Note: the PDK is modified. The flow below ran on IHP SG13G2 with a modified .lib file, in which the cells' delays, pin capacitances and power were randomly rescaled. The results are therefore not those of the original IHP SG13G2. The other PDK files (.lef, .gds, wire RC) are unchanged.

**src/rtl/demux1to32_loader.sv**
```systemverilog
// Serial-to-parallel frame loader: distributes 32 handshaked words into 32
// holding registers and holds the completed frame until the consumer acks it.
module demux1to32_loader #(
  parameter int DATA_LENGTH = 8
) (
  input  logic                   clk,
  input  logic                   rst_n,
  input  logic [DATA_LENGTH-1:0] in_data,
  input  logic                   in_valid,
  output logic                   in_ready,
  input  logic                   flush,
  input  logic                   frame_ack,
  output logic                   frame_valid,
  output logic [4:0]             wr_index,
  output logic [DATA_LENGTH-1:0] out0,
  output logic [DATA_LENGTH-1:0] out1,
  output logic [DATA_LENGTH-1:0] out2,
  output logic [DATA_LENGTH-1:0] out3,
  output logic [DATA_LENGTH-1:0] out4,
  output logic [DATA_LENGTH-1:0] out5,
  output logic [DATA_LENGTH-1:0] out6,
  output logic [DATA_LENGTH-1:0] out7,
  output logic [DATA_LENGTH-1:0] out8,
  output logic [DATA_LENGTH-1:0] out9,
  output logic [DATA_LENGTH-1:0] out10,
  output logic [DATA_LENGTH-1:0] out11,
  output logic [DATA_LENGTH-1:0] out12,
  output logic [DATA_LENGTH-1:0] out13,
  output logic [DATA_LENGTH-1:0] out14,
  output logic [DATA_LENGTH-1:0] out15,
  output logic [DATA_LENGTH-1:0] out16,
  output logic [DATA_LENGTH-1:0] out17,
  output logic [DATA_LENGTH-1:0] out18,
  output logic [DATA_LENGTH-1:0] out19,
  output logic [DATA_LENGTH-1:0] out20,
  output logic [DATA_LENGTH-1:0] out21,
  output logic [DATA_LENGTH-1:0] out22,
  output logic [DATA_LENGTH-1:0] out23,
  output logic [DATA_LENGTH-1:0] out24,
  output logic [DATA_LENGTH-1:0] out25,
  output logic [DATA_LENGTH-1:0] out26,
  output logic [DATA_LENGTH-1:0] out27,
  output logic [DATA_LENGTH-1:0] out28,
  output logic [DATA_LENGTH-1:0] out29,
  output logic [DATA_LENGTH-1:0] out30,
  output logic [DATA_LENGTH-1:0] out31
);

  localparam logic [0:0] FILL = 1'b0;
  localparam logic [0:0] FULL = 1'b1;
  localparam logic [4:0] LAST_SLOT = 5'd31;

  logic [0:0]             state;
  logic [DATA_LENGTH-1:0] slot [32];
  logic                   accept;

  // Both handshake outputs decode the state register only, so in_ready never
  // depends combinationally on in_valid.
  assign in_ready    = (state == FILL);
  assign frame_valid = (state == FULL);
  assign accept      = in_valid & in_ready;

  // NOTE: sequential state uses non-blocking assignments so every register
  // samples pre-edge values, independent of statement order.
  always_ff @(posedge clk or negedge rst_n) begin
    if (!rst_n) begin
      state    <= FILL;
      wr_index <= '0;
    end else if (flush) begin
      state    <= FILL;
      wr_index <= '0;
    end else begin
      case (state)
        FILL: begin
          if (accept) begin
            wr_index <= wr_index + 5'd1;
            if (wr_index == LAST_SLOT) state <= FULL;
          end
        end
        FULL: begin
          if (frame_ack) state <= FILL;
        end
        default: begin
          state    <= FILL;
          wr_index <= '0;
        end
      endcase
    end
  end

  // NOTE: the holding registers are reset because the consumer may observe
  // them right after reset; flush deliberately leaves them untouched.
  always_ff @(posedge clk or negedge rst_n) begin
    if (!rst_n) begin
      for (int i = 0; i < 32; i++) slot[i] <= '0;
    end else if (!flush && accept) begin
      slot[wr_index] <= in_data;
    end
  end

  assign out0  = slot[0];
  assign out1  = slot[1];
  assign out2  = slot[2];
  assign out3  = slot[3];
  assign out4  = slot[4];
  assign out5  = slot[5];
  assign out6  = slot[6];
  assign out7  = slot[7];
  assign out8  = slot[8];
  assign out9  = slot[9];
  assign out10 = slot[10];
  assign out11 = slot[11];
  assign out12 = slot[12];
  assign out13 = slot[13];
  assign out14 = slot[14];
  assign out15 = slot[15];
  assign out16 = slot[16];
  assign out17 = slot[17];
  assign out18 = slot[18];
  assign out19 = slot[19];
  assign out20 = slot[20];
  assign out21 = slot[21];
  assign out22 = slot[22];
  assign out23 = slot[23];
  assign out24 = slot[24];
  assign out25 = slot[25];
  assign out26 = slot[26];
  assign out27 = slot[27];
  assign out28 = slot[28];
  assign out29 = slot[29];
  assign out30 = slot[30];
  assign out31 = slot[31];

endmodule

```
**config.mk**
```make
export PLATFORM = ihp-sg13g2
export DESIGN_NAME = demux1to32_loader
export DESIGN_NICKNAME = d
export VERILOG_FILES = /design/src/rtl/demux1to32_loader.sv
export SDC_FILE = /design/constraint.sdc
export NUM_CORES = 1
export LEC_CHECK = 0
export ABC_AREA = 1
export BUFFER_PORTS_ARGS = -buffer_cell sg13g2_buf_2
export CORE_MARGIN = 20
export CORE_UTILIZATION = 59
export DETAILED_ROUTE_END_ITERATION = 12
export LIB_FILES = /design/modified/sg13g2_stdcell_typ_1p20V_25C.lib
export PLACE_DENSITY = 0.86
export SYNTH_ARGS = -nofsm -noshare
export SYNTH_HDL_FRONTEND = slang
export SYNTH_SLANG_ARGS = --single-unit
export TNS_END_PERCENT = 1
```
**constraint.sdc**
```tcl
create_clock -name clk -period 3.4 [get_ports clk]
set_clock_uncertainty 0.1 [all_clocks]
set_input_delay 0.17 -clock clk [delete_from_list [all_inputs] [get_ports clk]]
set_output_delay 0.17 -clock clk [all_outputs]
set_load 0.1 [all_outputs]
```
**ihp-sg13g2_excerpts/config.mk**
```make
# Some lines of ihp-sg13g2/config.mk
# A value set with ?= is a default, which the design's own settings replace.
export DONT_USE_CELLS += \
sg13g2_lgcp_1 \
sg13g2_sighold \
sg13g2_slgcp_1 \
sg13g2_dfrbp_2
export IO_PLACER_V ?= Metal2
export IO_PLACER_H ?= Metal3
export MIN_ROUTING_LAYER    ?= Metal2
export MAX_ROUTING_LAYER    ?= Metal5
```
**ihp-sg13g2_excerpts/tech.lef**
```lef
# Some lines of ihp-sg13g2/lef/sg13g2_tech.lef
LAYER Metal1
  TYPE ROUTING ;
  DIRECTION HORIZONTAL ;
  PITCH 0.42 ;
  WIDTH 0.16 ;
END Metal1
LAYER Metal2
  TYPE ROUTING ;
  DIRECTION VERTICAL ;
  PITCH 0.48 ;
  WIDTH 0.20 ;
END Metal2
LAYER Metal3
  TYPE ROUTING ;
  DIRECTION HORIZONTAL ;
  PITCH 0.42 ;
  WIDTH 0.20 ;
END Metal3
LAYER Metal4
  TYPE ROUTING ;
  DIRECTION VERTICAL ;
  PITCH 0.48 ;
  WIDTH 0.20 ;
END Metal4
LAYER Metal5
  TYPE ROUTING ;
  DIRECTION HORIZONTAL ;
  PITCH 0.42 ;
  WIDTH 0.20 ;
END Metal5
# Some lines of ihp-sg13g2/lef/sg13g2_stdcell.lef
SITE CoreSite
  CLASS CORE ;
  SIZE 0.48 BY 3.78 ;
END CoreSite
```
**ihp-sg13g2_excerpts/setRC.tcl**
```tcl
# Some lines of ihp-sg13g2/setRC.tcl
# kohm/um and pF/um, for estimates until the routed wires are extracted.
set_layer_rc -layer Metal2 -resistance 2.53519E-03 -capacitance 1.69121E-04
set_layer_rc -layer Metal3 -resistance 1.54329E-03 -capacitance 1.82832E-04
set_layer_rc -layer Metal4 -resistance 6.31424E-04 -capacitance 1.66454E-04
set_layer_rc -layer Metal5 -resistance 6.84051E-04 -capacitance 8.57431E-05
set_wire_rc -signal -resistance 2.07259E-03 -capacitance 1.73072E-04
set_wire_rc -clock -resistance 2.48603E-03 -capacitance 1.44812E-04
```
**ihp-sg13g2_excerpts/modified/cells.lib**
```liberty
/* Modified .lib (not the original IHP SG13G2 values) */
/* An excerpt, not the whole library; the values are the modified ones that the flow read. Cells:
   for some kinds of gate, the type with the most instances after synthesis of the first run. Some
   cells of the worst setup path after layout of the first run are included. Some of that path's
   arcs have their delay table, with only the index points near the path's slews and loads. Where
   several tables fit an arc's edges, the slowest sets its delay; tables that set no delay on this
   path are left out. The other tables are samples, cut to their first index points. Everything else
   is left out. */
/* /design/modified/sg13g2_stdcell_typ_1p20V_25C.lib (modified) */
library (sg13g2_stdcell_typ_1p20V_25C) {
  delay_model : table_lookup;
  capacitive_load_unit (1,pf);
  leakage_power_unit : "1pW";
  time_unit : "1ns";
  voltage_unit : "1V";
  nom_voltage : 1.2;
  power_lut_template (POWER_7x7ds1) {
    variable_1 : input_transition_time;
    variable_2 : total_output_net_capacitance;
  }
  lu_table_template (TIMING_DELAY_7x7ds1) {
    variable_1 : input_net_transition;
    variable_2 : total_output_net_capacitance;
  }
  power_lut_template (passive_POWER_7x1ds1) {
    variable_1 : input_transition_time;
  }
  cell (sg13g2_and3_1) {
    area : 12.7008;
    cell_leakage_power : 280.124;
    pin (X) {
      direction : "output";
      function : "(A*B*C)";
      max_capacitance : 0.3;
      timing () {
        related_pin : "A";
        timing_sense : positive_unate;
        timing_type : combinational;
        cell_rise (TIMING_DELAY_7x7ds1) {
          index_1 ("0.0186, 0.0966");
          index_2 ("0.001, 0.0234, 0.039");
          values ( \
            "0.0925974, 0.170473, 0.215755", \
            "0.125351, 0.203753, 0.249331" \
          );
        }
      }
    }
    pin (A) {
      direction : "input";
      capacitance : 0.00235822;
    }
    pin (B) {
      direction : "input";
      capacitance : 0.0023384;
    }
    pin (C) {
      direction : "input";
      capacitance : 0.00234591;
    }
  }
  cell (sg13g2_buf_1) {
    area : 7.2576;
    pin (X) {
      direction : "output";
      function : "A";
      max_capacitance : 0.3;
      timing () {
        related_pin : "A";
        timing_sense : positive_unate;
        timing_type : combinational;
        cell_rise (TIMING_DELAY_7x7ds1) {
          index_1 ("0.0966, 0.174, 0.3294, 0.6408");
          index_2 ("0.0234, 0.039");
          values ( \
            "0.252195, 0.325959", \
            "0.288617, 0.36224", \
            "0.34257, 0.416054", \
            "0.420824, 0.493678" \
          );
        }
      }
    }
    pin (A) {
      direction : "input";
      capacitance : 0.00233129;
    }
  }
  cell (sg13g2_buf_2) {
    area : 9.072;
    cell_leakage_power : 250.532;
    pin (X) {
      direction : "output";
      function : "A";
      max_capacitance : 0.6;
      internal_power () {
        related_pin : "A";
        rise_power (POWER_7x7ds1) {
          index_1 ("0.0186, 0.0966, 0.174");
          index_2 ("0.001, 0.0468");
          values ( \
            "0.00932501, 0.0102713", \
            "0.00907086, 0.00977702", \
            "0.00914333, 0.00952731" \
          );
        }
      }
    }
    pin (A) {
      direction : "input";
      capacitance : 0.00269784;
    }
  }
  cell (sg13g2_dfrbpq_1) {
    area : 48.9888;
    cell_leakage_power : 745.353;
    pin (Q) {
      direction : "output";
      function : "IQ";
      max_capacitance : 0.3;
      timing () {
        related_pin : "CLK";
        timing_sense : non_unate;
        timing_type : rising_edge;
        cell_rise (TIMING_DELAY_7x7ds1) {
          index_1 ("0.0186, 0.0966, 0.174");
          index_2 ("0.001, 0.0234, 0.039");
          values ( \
            "0.268857, 0.381076, 0.45558", \
            "0.333479, 0.446687, 0.52139", \
            "0.377629, 0.49063, 0.565314" \
          );
        }
      }
    }
    pin (CLK) {
      direction : "input";
      capacitance : 0.00235423;
      internal_power () {
        rise_power (passive_POWER_7x1ds1) {
          index_1 ("0.0186, 0.0966, 0.174");
          values ( \
            "0.0127038, 0.0122596, 0.0122899" \
          );
        }
      }
    }
    pin (D) {
      direction : "input";
      capacitance : 0.00120668;
    }
    pin (RESET_B) {
      direction : "input";
      capacitance : 0.00432366;
    }
    ff (IQ,IQN) {
      clear : "RESET_B'";
      clocked_on : "CLK";
      next_state : "D";
    }
  }
  cell (sg13g2_dlygate4sd3_1) {
    area : 16.3296;
    pin (X) {
      direction : "output";
      function : "A";
      max_capacitance : 0.3;
      timing () {
        related_pin : "A";
        timing_sense : positive_unate;
        timing_type : combinational;
        cell_rise (TIMING_DELAY_7x7ds1) {
          index_1 ("0.0966, 0.174");
          index_2 ("0.001, 0.0234, 0.039");
          values ( \
            "0.651781, 0.783503, 0.85915", \
            "0.702489, 0.834071, 0.910048" \
          );
        }
      }
    }
    pin (A) {
      direction : "input";
      capacitance : 0.0015468;
    }
  }
  cell (sg13g2_inv_2) {
    area : 7.2576;
    cell_leakage_power : 264.508;
    pin (Y) {
      direction : "output";
      function : "!(A)";
      max_capacitance : 0.6;
    }
    pin (A) {
      direction : "input";
      capacitance : 0.00431291;
    }
  }
  cell (sg13g2_inv_4) {
    area : 10.8864;
    pin (Y) {
      direction : "output";
      function : "!(A)";
      max_capacitance : 1.2;
      timing () {
        related_pin : "A";
        timing_sense : negative_unate;
        timing_type : combinational;
        cell_rise (TIMING_DELAY_7x7ds1) {
          index_1 ("0.174, 0.3294, 0.6408");
          index_2 ("0.001, 0.0936");
          values ( \
            "0.0467042, 0.197218", \
            "0.056524, 0.260997", \
            "0.0673527, 0.353212" \
          );
        }
      }
    }
    pin (A) {
      direction : "input";
      capacitance : 0.00852804;
    }
  }
  cell (sg13g2_nand2_1) {
    area : 7.2576;
    cell_leakage_power : 141.367;
    pin (Y) {
      direction : "output";
      function : "!(A*B)";
      max_capacitance : 0.3;
      internal_power () {
        related_pin : "B";
        rise_power (POWER_7x7ds1) {
          index_1 ("0.0186, 0.0966, 0.174");
          index_2 ("0.001, 0.0234");
          values ( \
            "0.00230178, 0.00247588", \
            "0.00212177, 0.00231524", \
            "0.00225905, 0.00224248" \
          );
        }
      }
    }
    pin (A) {
      direction : "input";
      capacitance : 0.00305909;
    }
    pin (B) {
      direction : "input";
      capacitance : 0.00315681;
    }
  }
  cell (sg13g2_nand3_1) {
    area : 9.072;
    pin (Y) {
      direction : "output";
      function : "!(A*B*C)";
      max_capacitance : 0.3;
      timing () {
        related_pin : "B";
        timing_sense : negative_unate;
        timing_type : combinational;
        cell_fall (TIMING_DELAY_7x7ds1) {
          index_1 ("0.0186, 0.0966");
          index_2 ("0.0234, 0.039");
          values ( \
            "0.190529, 0.28446", \
            "0.225296, 0.3197" \
          );
        }
      }
    }
    pin (A) {
      direction : "input";
      capacitance : 0.00305256;
    }
    pin (B) {
      direction : "input";
      capacitance : 0.00319006;
    }
    pin (C) {
      direction : "input";
      capacitance : 0.00315792;
    }
  }
  cell (sg13g2_nor2_2) {
    area : 10.8864;
    cell_leakage_power : 374.846;
    pin (Y) {
      direction : "output";
      function : "!(A+B)";
      max_capacitance : 0.3;
      timing () {
        related_pin : "A";
        timing_sense : negative_unate;
        timing_type : combinational;
        cell_rise (TIMING_DELAY_7x7ds1) {
          index_1 ("0.0186, 0.0966, 0.174");
          index_2 ("0.001, 0.0234, 0.039");
          values ( \
            "0.0693345, 0.186917, 0.266746", \
            "0.110401, 0.24094, 0.32217", \
            "0.131279, 0.282885, 0.368852" \
          );
        }
      }
    }
    pin (A) {
      direction : "input";
      capacitance : 0.00464266;
    }
    pin (B) {
      direction : "input";
      capacitance : 0.00448346;
    }
  }
  cell (sg13g2_o21ai_1) {
    area : 9.072;
    cell_leakage_power : 129.173;
    pin (Y) {
      direction : "output";
      function : "!((A1+A2)*B1)";
      max_capacitance : 0.3;
      timing () {
        related_pin : "B1";
        timing_sense : negative_unate;
        timing_type : combinational;
        when : "(!A1 * A2)";
        cell_rise (TIMING_DELAY_7x7ds1) {
          index_1 ("0.0186, 0.0966");
          index_2 ("0.001, 0.0234, 0.039");
          values ( \
            "0.0327641, 0.129829, 0.195189", \
            "0.06249, 0.18407, 0.250851" \
          );
        }
      }
    }
    pin (A1) {
      direction : "input";
      capacitance : 0.00300068;
    }
    pin (A2) {
      direction : "input";
      capacitance : 0.00297313;
    }
    pin (B1) {
      direction : "input";
      capacitance : 0.00285657;
    }
  }
}
```
(results with the modified .lib)
Use of the excerpt's cells after synthesis of the first run
- instances and area (library cell ; count ; area (um^2)):
    nand2_1 ; 527 ; 3824.8
    dfrbpq_1 ; 262 ; 12835.1
    nand3_1 ; 220 ; 1995.8
    buf_2 ; 69 ; 626.0
    buf_1 ; 34 ; 246.8
    inv_2 ; 13 ; 94.3
    o21ai_1 ; 4 ; 36.3
    nor2_2 ; 2 ; 21.8
    and3_1 ; 1 ; 12.7
    inv_4 ; 1 ; 10.9
    other types (7) ; 125 ; 1593.0
    all cells ; 1258 ; 21297.4

Worst setup path after layout of the first run, arc by arc
With extracted wires. A load is pins plus wire; the timer also models wire resistance, so a delay can differ from the table's value at that load.
- path kind: input to register
- input arrival: 0.1700 ns
- arc by arc (library cell ; arc ; transitions ; input wire delay (ns) ; slew at the input (ns) ; load (pF) ; cell delay (ns) ; output arrival (ns)):
    dlygate4sd3_1 ; A to X ; fall to fall ; 0.0001 ; 0.0002 ; 0.0044 ; 0.6096 ; 0.7797
    buf_2 ; A to X ; fall to fall ; 0.0000 ; 0.0690 ; 0.0094 ; 0.1621 ; 0.9419
    inv_2 ; A to Y ; fall to rise ; 0.0002 ; 0.0483 ; 0.0259 ; 0.0804 ; 1.0225
    nand3_1 ; B to Y ; rise to fall ; 0.0002 ; 0.0775 ; 0.0247 ; 0.2247 ; 1.2475
    inv_4 ; A to Y ; fall to rise ; 0.0001 ; 0.2226 ; 0.0434 ; 0.1253 ; 1.3729
    buf_1 ; A to X ; rise to rise ; 0.0004 ; 0.1065 ; 0.0380 ; 0.3257 ; 1.6990
    buf_1 ; A to X ; rise to rise ; 0.0002 ; 0.2710 ; 0.0347 ; 0.3752 ; 2.0744
    nand2_2 ; B to Y ; rise to fall ; 0.0006 ; 0.2500 ; 0.0103 ; 0.1101 ; 2.1851
    o21ai_1 ; B1 to Y ; fall to rise ; 0.0001 ; 0.0674 ; 0.0082 ; 0.0874 ; 2.2726
    dlygate4sd3_1 ; A to X ; rise to rise ; 0.0001 ; 0.1430 ; 0.0038 ; 0.6984 ; 2.9711
- arrival time: 2.9711 ns
- required time: 3.6690 ns
- path slack: 0.6979 ns

(results with the modified .lib)
==> results of run 1 <==
[synthesized netlist by cell type, drive strengths merged]
| library cell | instances | area (um^2) |
|---|---|---|
| and3 | 1 | 12.70 |
| o21ai | 4 | 36.29 |
| inv | 27 | 176.0 |
| nor2 | 3 | 29.03 |
| nand4 | 80 | 870.9 |
| nand3b | 1 | 12.70 |
| buf | 132 | 1493 |
| dfrbpq | 262 | 12840 |
| nand3 | 220 | 1996 |
| nand2 | 528 | 3836 |
[cells by family after synthesis]
| kind of cell | Yosys count |
|---|---|
| and+or+nand+nor | 833 |
| AOI/OAI and AO/OA | 4 |
| DFF | 262 |
| buffers and inverters | 159 |
[layout make-up]
cell class,instances,area (um^2)
clock buffers,49,2027
clock inverters,1,7.258
fillers,1460,9056
inverters,27,176.0
multi-input cells,837,6793
flip-flops and latches,262,12840
repair buffers,487,4224
[per-stage QoR]
| step | worst slack, ps | hold slack (ps) | cell area [um^2] | std cells |
|---|---|---|---|---|
| 3_3_place_gp | 1158 | 330.7 | 23810 | 1599 |
| 4_1_cts | 730.4 | 9.306 | 26050 | 1662 |
| 3_5_place_dp | 788.8 | 334.7 | 23820 | 1600 |
| 2_1_floorplan | 657.1 | 190.7 | 21300 | 1258 |
| 6_report | 697.9 | 359.4 | 26060 | 1663 |
| 5_1_grt | 537.1 | 382.0 | 26060 | 1663 |
[worst max path at each step]
stage	start	endpoint	slack (ps)
6_report	flush	frame_valid	700
4_1_cts	flush	out26[7]	730
3_5_place_dp	frame_valid	out26[7]	790
5_1_grt	frame_valid	out18[0]	540
3_3_place_gp	frame_valid	out26[7]	1160
2_1_floorplan	frame_valid	out3[0]	660
[where the power goes]
group	total, mW	switching, mW	internal, mW
clock	2.70	0.888	1.81
combinational	0.748	0.610	0.138
sequential	5.01	0.0587	4.95
total	8.45	1.56	6.89
[critical path: cells and delay by family]
kind | cells | cell delay, ps
buffers and inverters | 7 | 2390
AND/OR/NAND/NOR | 2 | 330
AO/OA/AOI/OAI | 1 | 90
[routing by layer]
layer / global-route usage / routed length [um]
Metal3: 0.2102 / 24190
Metal2: 0.3194 / 26820
Metal5: 0 / 24
Metal4: 0.006344 / 2779
==> impl_summary.log, run 1 <==
[metrics] fraction of layout instances using a drive strength above 1: 0.2153
[metrics] distinct cell type count after synthesis: 17
[metrics] total negative setup slack: 0 ps
[metrics] PortBufs: 275
[metrics] buffers from clock root to sink, at most: 3
[metrics] die height: 230.0 um
[metrics] vias in the first global route: 10330
[metrics] final cell utilization of the core: 0.7421
[metrics] startpoint of the worst hold path: out5[1]
[metrics] wire length after detailed routing: 53.81 mm
[metrics] number of hold violations in the final report: 0
[metrics] Rows: 49
[metrics] standby leakage power: 1253 nW
[metrics] worst slew margin relative to its limit: 0.8056
[metrics] reg2reg path depth: 8
[metrics] end point of the most critical hold path: out5[1]
[metrics] Root Buffer Master: sg13g2_buf_8
[metrics] R2R setup slack: 730 ps
[metrics] hold-fix buffers at CTS: 12
[metrics] largest net degree at the start of global routing: 9
[metrics] Max Freq: 0.3701 GHz
[metrics] per-cell routed wire length: 32.36 um
[metrics] Post-CTS Repair Setup Buffers: 0
[metrics] total design power: 8.450 mW
[metrics] TritonCTS clock tree: done
[metrics] XOR/XNOR share of the synthesized area: 0
[metrics] starting density of the core: 0.6065
[metrics] overall fraction of global-route tracks in use: 0.1310
[metrics] detailed-placement wirelength estimate: 40.63 mm
[metrics] nets@finish: 1670
[metrics] number of flip-flops and latches in the synthesized netlist: 262
[metrics] total number of tap cells: 0
[metrics] Clk Latency, worst-skew pair: 580 ps
[metrics] Std-Cell Core Area: 35120 um^2
[metrics] Cell Chain, Critical Path: dlygate4sd3_1 -> buf_2 -> inv_2 -> nand3_1 -> inv_4 -> buf_1 -> buf_1 -> nand2_2 -> o21ai_1 -> dlygate4sd3_1
[metrics] crit path time final: 2702 ps
[metrics] post-detailed-route DRC marker count: 0
[metrics] Inserted Clock Buffers: 42
[metrics] first-pass GRT wire length: 79.08 mm
[metrics] ANT nets after route: 0
[metrics] count of final max-slew check failures: 0
[metrics] arrival time of the worst setup path: 2970 ps
[metrics] critical path's largest stage delay: 700 ps
[metrics] critical path's slowest cell: sg13g2_dlygate4sd3_1
[metrics] remaining global-route overflow: 0
[metrics] endpoint of the worst-slack reg-to-reg timing path: frame_valid
[metrics] number of H-tree levels: 3
[metrics] slew of the pin with the lowest slew margin: 487.4 ps
[metrics] number of design-rule violations left by the first detailed-router iteration: 769
[metrics] mean instance size in the synthesized netlist: 16.93 um^2
[metrics] clock edge transition at the registers on the reported setup and hold paths: 50 ps
[metrics] number of diodes: 0
[metrics] first-pass detailed-route iteration total: 5
[metrics] fraction of synthesized area in multiplexers: 0
[metrics] Max IR drop VDD: 0.007042 V
[metrics] initial antenna violation count: 0
[metrics] Min-Delay Path Class: reg2reg
[metrics] P per Cell Area: 324.2 nW/um^2
[metrics] type of element launching the critical path: input pin
[metrics] number of warnings printed during yosys synthesis: 1
[metrics] cell area after synthesis: 21300 um^2
[metrics] Die Area: 52900 um^2
[metrics] number of sinks handled by clock tree synthesis: 262
[metrics] main combinational cell family by area after synthesis: simple AND/OR/NAND/NOR gates
[metrics] Hold Crit Depth: 2
[metrics] classification of the worst setup path: in2reg
[metrics] overall via count from detail_route: 10510
[metrics] layout overhead on the synthesized area: 22.37%
[metrics] simple-gate share of the synthesized area: 0.3173
[metrics] maximum net fanout on the critical path: 8
[metrics] Period Utilization, post-route: 0.7947
[metrics] proportion of synthesized chip area in sequential cells: 0.6027
[metrics] compound-cell area share of the yosys netlist: 0.001704
[metrics] unrepaired setup endpoints after global routing: no
[metrics] required time reported for the critical path endpoint: 3670 ps
[metrics] number of gates given a new drive strength after cts: 0
[metrics] horizontal die dimension: 230.0 um
[metrics] origin of the critical flop-to-flop path: frame_valid
[metrics] outcome: finished, final reports clean
[metrics] most common cell after layout, fill and taps aside: sg13g2_nand2_1
[metrics] CP endpoint kind: register
[metrics] synthesized netlist cell count: 1258
[metrics] placer congestion estimate: 0.5684
[metrics] number of nets produced by synthesis: 1271
[metrics] ratio of routed vias to standard cells: 6.322
[metrics] num ports: 276
[metrics] max-cap viol count: 0
[metrics] Setup violations, final: 0
[metrics] pins over their fanout limit: 0
[metrics] most used cells in the layout excluding fill and tap cells: sg13g2_nand2_1, sg13g2_buf_2, sg13g2_dfrbpq_1
Note: power is estimated with default switching activity, not from simulation.
==> inputs of run 2 (changes only) <==
CORE_UTILIZATION = 49   (was 59)
PLACE_DENSITY = 0.76   (was 0.86)
clock period = 2.3 ns   (was 3.4 ns; I/O delays follow)
(results with the modified .lib)
==> run 2 against run 1 <==
  * Non-clock buffer count up 25
  * Hold slack worse by 300 ps
  * Clock power rose by 49%
  * Critical path type unchanged
  * Critical endpoint unchanged
  * Largest power group unchanged
==> impl_summary.log, run 2 (synthesis results as in run 1) <==
[metrics] ANT nets after route: 0 (unchanged)
[metrics] Fillers: 2127 (+46%)
[metrics] Max IR drop VDD: 0.01525 V (+120%)
[metrics] area post-placement: 24350 um^2 (+2.3%)
[metrics] number of sinks handled by clock tree synthesis: 262 (unchanged)
[metrics] share of total power in combinational logic: 0.091 (+0.002)
[metrics] Min-Delay Path Class: in2reg
[metrics] CP endpoint kind: register
[metrics] initial antenna violation count: 0 (unchanged)
[metrics] design area: 26600 um^2 (+2.1%)
[metrics] clock edge transition at the registers on the reported setup and hold paths: 50 ps (about the same)
[metrics] Clk Latency, worst-skew pair: 580 ps (about the same)
[metrics] DR WL Metal4: 2.092 mm (-25%)
[metrics] P per Cell Area: 471.7 nW/um^2 (+45%)
[metrics] count of final max-slew check failures: 0 (unchanged)
[metrics] proportion of power drawn by flip-flops and latches: 0.590 (-0.002)
[metrics] pins over their fanout limit: 0 (unchanged)
[metrics] placer congestion estimate: 0.5618 (-1.2%)
[metrics] number of hold violations in the final report: 0 (unchanged)
[metrics] Rows: 54 (+10%)
[metrics] Die Area: 61740 um^2 (+17%)
[metrics] number of diodes: 0 (unchanged)
[metrics] number of design-rule violations left by the first detailed-router iteration: 650 (-15%)
[metrics] power spent charging and discharging nets: 2.333 mW (+50%)
[metrics] starting density of the core: 0.5009 (-0.1056)
[metrics] outcome: finished, final reports clean
[metrics] Max Freq: 0.4529 GHz
[metrics] type of element launching the critical path: input pin
[metrics] length of routed wiring on Metal2: 28.07 mm (+4.6%)
[metrics] Switching Fraction: 0.1859 (+0.001727)
[metrics] num ports: 276 (unchanged)
[metrics] overall fraction of global-route tracks in use: 0.1145 (-0.01648)
[metrics] first-pass GRT wire length: 81.21 mm (+2.7%)
[metrics] die height: 248.5 um (+8.0%)
[metrics] wire length after detailed routing: 54.92 mm (+2.1%)
[metrics] classification of the worst setup path: in2reg
[metrics] vias in the first global route: 10590 (+2.5%)
[metrics] crit path time final: 2208 ps
[metrics] most used cells in the layout excluding fill and tap cells: sg13g2_nand2_1, sg13g2_buf_2, sg13g2_dfrbpq_1
[metrics] first-pass detailed-route iteration total: 5 (unchanged)
[metrics] horizontal die dimension: 248.5 um (+8.0%)
[metrics] post-detailed-route DRC marker count: 0 (unchanged)
[metrics] per-cell routed wire length: 32.54 um (+0.55%)
[metrics] layout overhead on the synthesized area: 24.92%
[metrics] ratio of routed vias to standard cells: 6.210 (-1.8%)
[metrics] fraction of layout instances using a drive strength above 1: 0.2376 (+0.02229)
[metrics] nets@finish: 1695 (+1.5%)
[metrics] largest net degree at the start of global routing: 9 (unchanged)
[metrics] maximum net fanout on the critical path: 8 (unchanged)
[metrics] Root Buffer Master: sg13g2_buf_8
[metrics] TritonCTS clock tree: done
[metrics] unrepaired setup endpoints after global routing: no
[metrics] max-cap viol count: 0 (unchanged)
[metrics] most common cell after layout, fill and taps aside: sg13g2_nand2_1
[metrics] worst slew margin relative to its limit: 0.7939 (-0.01176)
[metrics] standby leakage power: 1980 nW (+58%)
[metrics] Post-CTS Repair Setup Buffers: 0 (unchanged)
[metrics] buffers from clock root to sink, at most: 3 (unchanged)
[metrics] required time reported for the critical path endpoint: 2560 ps (-1110 ps)
[metrics] total number of tap cells: 0 (unchanged)
[metrics] Period Utilization, post-route: 0.9600
[metrics] share of power burned in the clock network: 0.320 (about the same)
[metrics] total negative setup slack: 0 ps (unchanged)
[metrics] R2R setup slack: 140 ps (-590 ps)
[metrics] detailed-placement wirelength estimate: 41.93 mm (+3.2%)
[metrics] P_int: 10.21 mW (+48%)
[metrics] slew of the pin with the lowest slew margin: 516.9 ps (+29.48 ps)
[metrics] PortBufs: 275 (unchanged)
[metrics] Setup violations, final: 0 (unchanged)
[metrics] number of H-tree levels: 3 (unchanged)
[metrics] arrival time of the worst setup path: 2470 ps (-500 ps)
[metrics] amount of wire on Metal3 after detailed routing: 24.76 mm (+2.4%)
[metrics] overall via count from detail_route: 10480 (-0.29%)
[metrics] Inserted Clock Buffers: 42 (unchanged)
[metrics] remaining global-route overflow: 0 (unchanged)
[metrics] Std-Cell Core Area: 42520 um^2 (+21%)
run 2: cell count changes in the layout (fill, tap and decap cells not counted), moves of 6 or more:
cell / delta
sg13g2_buf_2: +18
sg13g2_buf_8: +17
sg13g2_buf_1: -16
sg13g2_buf_4: +6
run 2: power groups by stage:
stage,registers [mW],clock network [mW],logic [mW]
4_1_cts,7.40,4.02,1.14
3_3_place_gp,7.50,0,1.11
3_5_place_dp,7.50,0,1.12
5_1_grt,7.41,4.18,1.19
2_1_floorplan,8.05,0,0.248
6_report,7.40,4.01,1.14
run 2: cell type report:
class	count	area, um^2	area share
Timing Repair Buffer	512	4759	0.1789
Inverter	27	181.4	0.006820
Sequential cell	262	12840	0.4825
Clock inverter	1	7.258	0.0002728
Clock buffer	49	2027	0.07618
Multi-Input combinational cell	837	6793	0.2553
run 2: repair_timing:
action                                  CTS  global route
endpoints found under the hold margin    34             0
endpoints found under the setup margin    0             7
gates resized for setup                   0             2
hold buffers                             13             0
run 2: critical path: stages:
cell and delay [ps]:
sg13g2_dlygate4sd3_1 620, sg13g2_buf_2 170, sg13g2_inv_2 90, sg13g2_nand3_1 230, sg13g2_inv_4 120, sg13g2_buf_2 270, sg13g2_nand2_2 90, sg13g2_o21ai_1 60
sg13g2_dlygate4sd3_1 690
run 2: through the flow:
stage                     total power [mW]  cells  hold slack [ps]    util  setup WS, ps
after detailed placement             8.628   1625            296.8  0.5728         169.3
after global routing                 12.78   1688            46.48  0.6257         30.97
final                                12.55   1688            61.49  0.6257         92.10
after floorplan                      8.296   1258            135.8       -        -26.05
after CTS                            12.56   1688            43.58  0.6256         67.00
after global placement               8.614   1623            298.9  0.5724         276.6
run 2: worst paths after layout:
| check | from | to | cells after the start |
|---|---|---|---|
| worst max-delay path | flush | frame_valid | 9 |
| worst min-delay path | in_data[1] | out15[1] | 4 |
| worst max register to register | frame_valid | frame_valid | 7 |
| worst min register to register | out30[3] | out30[3] | 2 |
| max in group asynchronous | rst_n | out13[1] | 6 |
| min in group asynchronous | rst_n | out31[0] | 2 |
run 2: per-layer routing:
metal   share of wire  track usage
Metal2           0.51       0.2835
Metal3           0.45       0.1819
Metal4          0.038     0.003903
Metal5              0            0
==> inputs of run 3 (changes only) <==
ABC_AREA = not set   (was 1)
CORE_MARGIN = not set   (was 20)
CORE_UTILIZATION = 48   (was 49)
(results with the modified .lib)
==> run 3 against run 2 <==
  * Utilization shrank 0.66 points
  * Hold slack better by 210 ps
  * Final cell count fell by 36%
  * Clock power down 1%
  * Register-to-register slack lost 20 ps
  * Setup slack worse by 23 ps
  * Maximum frequency shrank 1.0%
  * First-iteration DRC count shrank 51%
  * Wire length is 23% lower
  * Critical path depth down 2
  * Critical endpoint is now out22[1]
  * Largest cell class unchanged
==> impl_summary.log, run 3 <==
[metrics] outcome: finished, final reports clean
[metrics] number of flip-flops and latches in the synthesized netlist: 262 (unchanged)
[metrics] total design power: 12.55 mW (about the same)
[metrics] cell types with the highest counts after synthesis: sg13g2_dfrbpq_1, sg13g2_mux2_1, sg13g2_buf_1
[metrics] Min-Delay Path Class: in2async
[metrics] horizontal die dimension: 235.6 um (-5.2%)
[metrics] classification of the worst setup path: in2reg
[metrics] number of hold violations in the final report: 0 (unchanged)
[metrics] type of element launching the critical path: input pin
[metrics] placer congestion estimate: 0.6019 (+7.1%)
[metrics] clock edge transition at the registers on the reported setup and hold paths: 50 ps (about the same)
[metrics] fraction of layout instances using a drive strength above 1: 0.3482 (+0.1107)
[metrics] number of H-tree levels: 3 (unchanged)
[metrics] Period Utilization, post-route: 0.9700 (+0.01006)
[metrics] origin of the critical flop-to-flop path: wr_index[4]
[metrics] Cell Chain, Critical Path: dlygate4sd3_1 -> buf_2 -> buf_1 -> nand2b_1 -> nor4_1 -> buf_1 -> mux2_1
[metrics] worst slew margin relative to its limit: 0.7701 (-0.02374)
[metrics] mean instance size in the synthesized netlist: 28.65 um^2 (+69%)
[metrics] detailed-placement wirelength estimate: 32.25 mm (-23%)
[metrics] vias in the first global route: 7330 (-31%)
[metrics] initial antenna violation count: 0 (unchanged)
[metrics] nets@finish: 1081 (-36%)
[metrics] cell area after synthesis: 19310 um^2 (-9.3%)
[metrics] count of final max-slew check failures: 0 (unchanged)
[metrics] most common cell after layout, fill and taps aside: sg13g2_buf_2
[metrics] total number of tap cells: 0 (unchanged)
[metrics] num ports: 276 (unchanged)
[metrics] Crit path top cell by count: sg13g2_buf_1
[metrics] buffers from clock root to sink, at most: 3 (unchanged)
[metrics] Max IR drop VDD: 0.005149 V (-66%)
[metrics] die height: 235.6 um (-5.2%)
[metrics] most frequent cell after synthesis: sg13g2_dfrbpq_1
[metrics] first-pass detailed-route iteration total: 4 (-1)
[metrics] first-pass GRT wire length: 60.90 mm (-25%)
[metrics] Std-Cell Core Area: 39340 um^2 (-7.5%)
[metrics] standby leakage power: 1913 nW (-3.4%)
[metrics] number of nets produced by synthesis: 687 (-46%)
[metrics] Inserted Clock Buffers: 42 (unchanged)
[metrics] most used cells in the layout excluding fill and tap cells: sg13g2_buf_2, sg13g2_mux2_1, sg13g2_dfrbpq_1
[metrics] starting density of the core: 0.4907 (-0.01012)
[metrics] TritonCTS clock tree: done
[metrics] number of diodes: 0 (unchanged)
[metrics] Fillers: 1759 (-17%)
[metrics] unrepaired setup endpoints after global routing: no
[metrics] slew of the pin with the lowest slew margin: 576.4 ps (+59.52 ps)
[metrics] post-detailed-route DRC marker count: 0 (unchanged)
[metrics] library cell occupying the most area in the post-synthesis netlist: sg13g2_dfrbpq_1
[metrics] largest cells by area after synthesis: sg13g2_dfrbpq_1, sg13g2_mux2_1, sg13g2_nor4_2
[metrics] Clk Latency, worst-skew pair: 580 ps (about the same)
[metrics] critical path's slowest cell: sg13g2_dlygate4sd3_1
[metrics] per-cell routed wire length: 39.24 um (+21%)
[metrics] area fraction of the dominant cell type after synthesis: 0.6648 (+0.06213)
[metrics] critical path's largest stage delay: 630 ps (-60 ps)
[metrics] Max Freq: 0.4482 GHz (-1.0%)
[metrics] Rows: 52 (-3.7%)
[metrics] number of sinks handled by clock tree synthesis: 262 (unchanged)
[metrics] most frequently used flop master after synthesis: sg13g2_dfrbpq_1
[metrics] P per Cell Area: 515.3 nW/um^2 (+9.2%)
[metrics] pins over their fanout limit: 0 (unchanged)
[metrics] area post-placement: 22110 um^2 (-9.2%)
[metrics] crit path capture: out22[1]
[metrics] Setup violations, final: 0 (unchanged)
[metrics] overall fraction of global-route tracks in use: 0.09837 (-0.01614)
[metrics] Root Buffer Master: sg13g2_buf_8
[metrics] ANT nets after route: 0 (unchanged)
[metrics] area taken by multi-input logic gates: 5583 um^2 (-18%)
[metrics] ratio of routed vias to standard cells: 6.087 (-2.0%)
[metrics] R2R setup slack: 120 ps (-20 ps)
[metrics] area taken by flip-flops and latches: 12850 um^2 (about the same)
[metrics] largest net degree at the start of global routing: 9 (unchanged)
[metrics] PortBufs: 275 (unchanged)
[metrics] wire length after detailed routing: 42.14 mm (-23%)
[metrics] maximum net fanout on the critical path: 8 (unchanged)
[metrics] number of warnings printed during yosys synthesis: 1 (unchanged)
[metrics] crit path time final: 2231 ps (+23.13 ps)
[metrics] max-cap viol count: 0 (unchanged)
[metrics] required time reported for the critical path endpoint: 2570 ps (about the same)
[metrics] reg2reg path depth: 4 (-3)
[metrics] Die Area: 55490 um^2 (-10%)
[metrics] design area: 24350 um^2 (-8.5%)
[metrics] arrival time of the worst setup path: 2500 ps (+30 ps)
[metrics] overall via count from detail_route: 6537 (-38%)
[metrics] synthesized netlist cell count: 674 (-46%)
[metrics] CP endpoint kind: register
[metrics] number of design-rule violations left by the first detailed-router iteration: 321 (-51%)
[metrics] distinct cell type count after synthesis: 25 (+8)
[metrics] worst setup path startpoint: flush
[metrics] proportion of synthesized chip area in sequential cells: 0.6648 (+0.06213)
[metrics] layout overhead on the synthesized area: 26.14%
[metrics] remaining global-route overflow: 0 (unchanged)
[metrics] endpoint of the worst-slack reg-to-reg timing path: out20[4]
run 3: changes by cell type after synthesis, moves of 13 or more:
cell	previous run	this run
sg13g2_nand2_1	527	3
sg13g2_mux2_1	0	257
sg13g2_nand3_1	220	3
sg13g2_nand4_1	80	10
sg13g2_buf_2	69	27
sg13g2_nor4_2	0	17
sg13g2_buf_8	22	9
sg13g2_inv_2	13	0
run 3: kinds of logic after synthesis:
group | count (synthesis) | synth area share
buffers and inverters | 82 | 0.04605
AOI/OAI and AO/OA | 6 | 0.002819
DFF | 262 | 0.6648
xor gates and xnor gates | 1 | 0.0007518
and+or+nand+nor | 66 | 0.04407
muxes | 257 | 0.2415
run 3: layer usage:
metal	wire (um)	up-vias	GRT usage
Metal4	379	2	0.0003136
Metal1	-	3380	-
Metal3	20020	53	0.1666
Metal2	21730	3102	0.2324
Metal5	10	-	0
run 3: area by class of cell:
cell class	count	share of cell area
Sequential cell	262	0.5275
Clock buffer	49	0.08322
Timing Repair Buffer	429	0.1591
Clock inverter	1	0.0002980
Inverter	3	0.0006705
Multi-Input combinational cell	330	0.2292
run 3: metrics by stage:
step                        util  setup WS [ps]  cells  hold WS [ps]  setup TNS [ps]
after detailed placement  0.5620          13.04   1012         342.0               0
after global placement    0.5618          164.3   1011         322.9               0
final                     0.6190          68.97   1074         272.9               0
after floorplan                -         -29.73    674         181.9          -768.0
after global routing      0.6190          3.433   1074         259.2               0
after CTS                 0.6187          48.34   1074         256.8               0
run 3: how the worst min path moves through the flow:
stage / cells after the start / slack [ps] / from / endpoint
after global routing: 3 / 260 / rst_n / out14[0]
after CTS: 3 / 260 / rst_n / out13[1]
after floorplan: 0 / 180 / rst_n / out0[0]
final: 3 / 270 / rst_n / out13[1]
after detailed placement: 2 / 340 / flush / wr_index[0]
after global placement: 2 / 320 / flush / wr_index[0]
run 3: timing repair:
action / in CTS / in global routing
hold buffers: 12 / 0
resized for setup: 0 / 6
hold endpoints to repair: 28 / 0
endpoints found under the setup margin: 0 / 36
setup buffers: 0 / 0
run 3: critical path: cells and delay by family:
family                 cells  cell delay (ps)
buffers and inverters      4             1530
muxes                      1              270
and+or+nand+nor            2              580
run 3: where the power goes:
part           switching [mW]  total, mW  internal [mW]
Sequential             0.0794       7.43           7.35
Combinational           0.919       1.16          0.245
Clock                    1.28       3.95           2.67
Total                    2.28       12.5           10.3
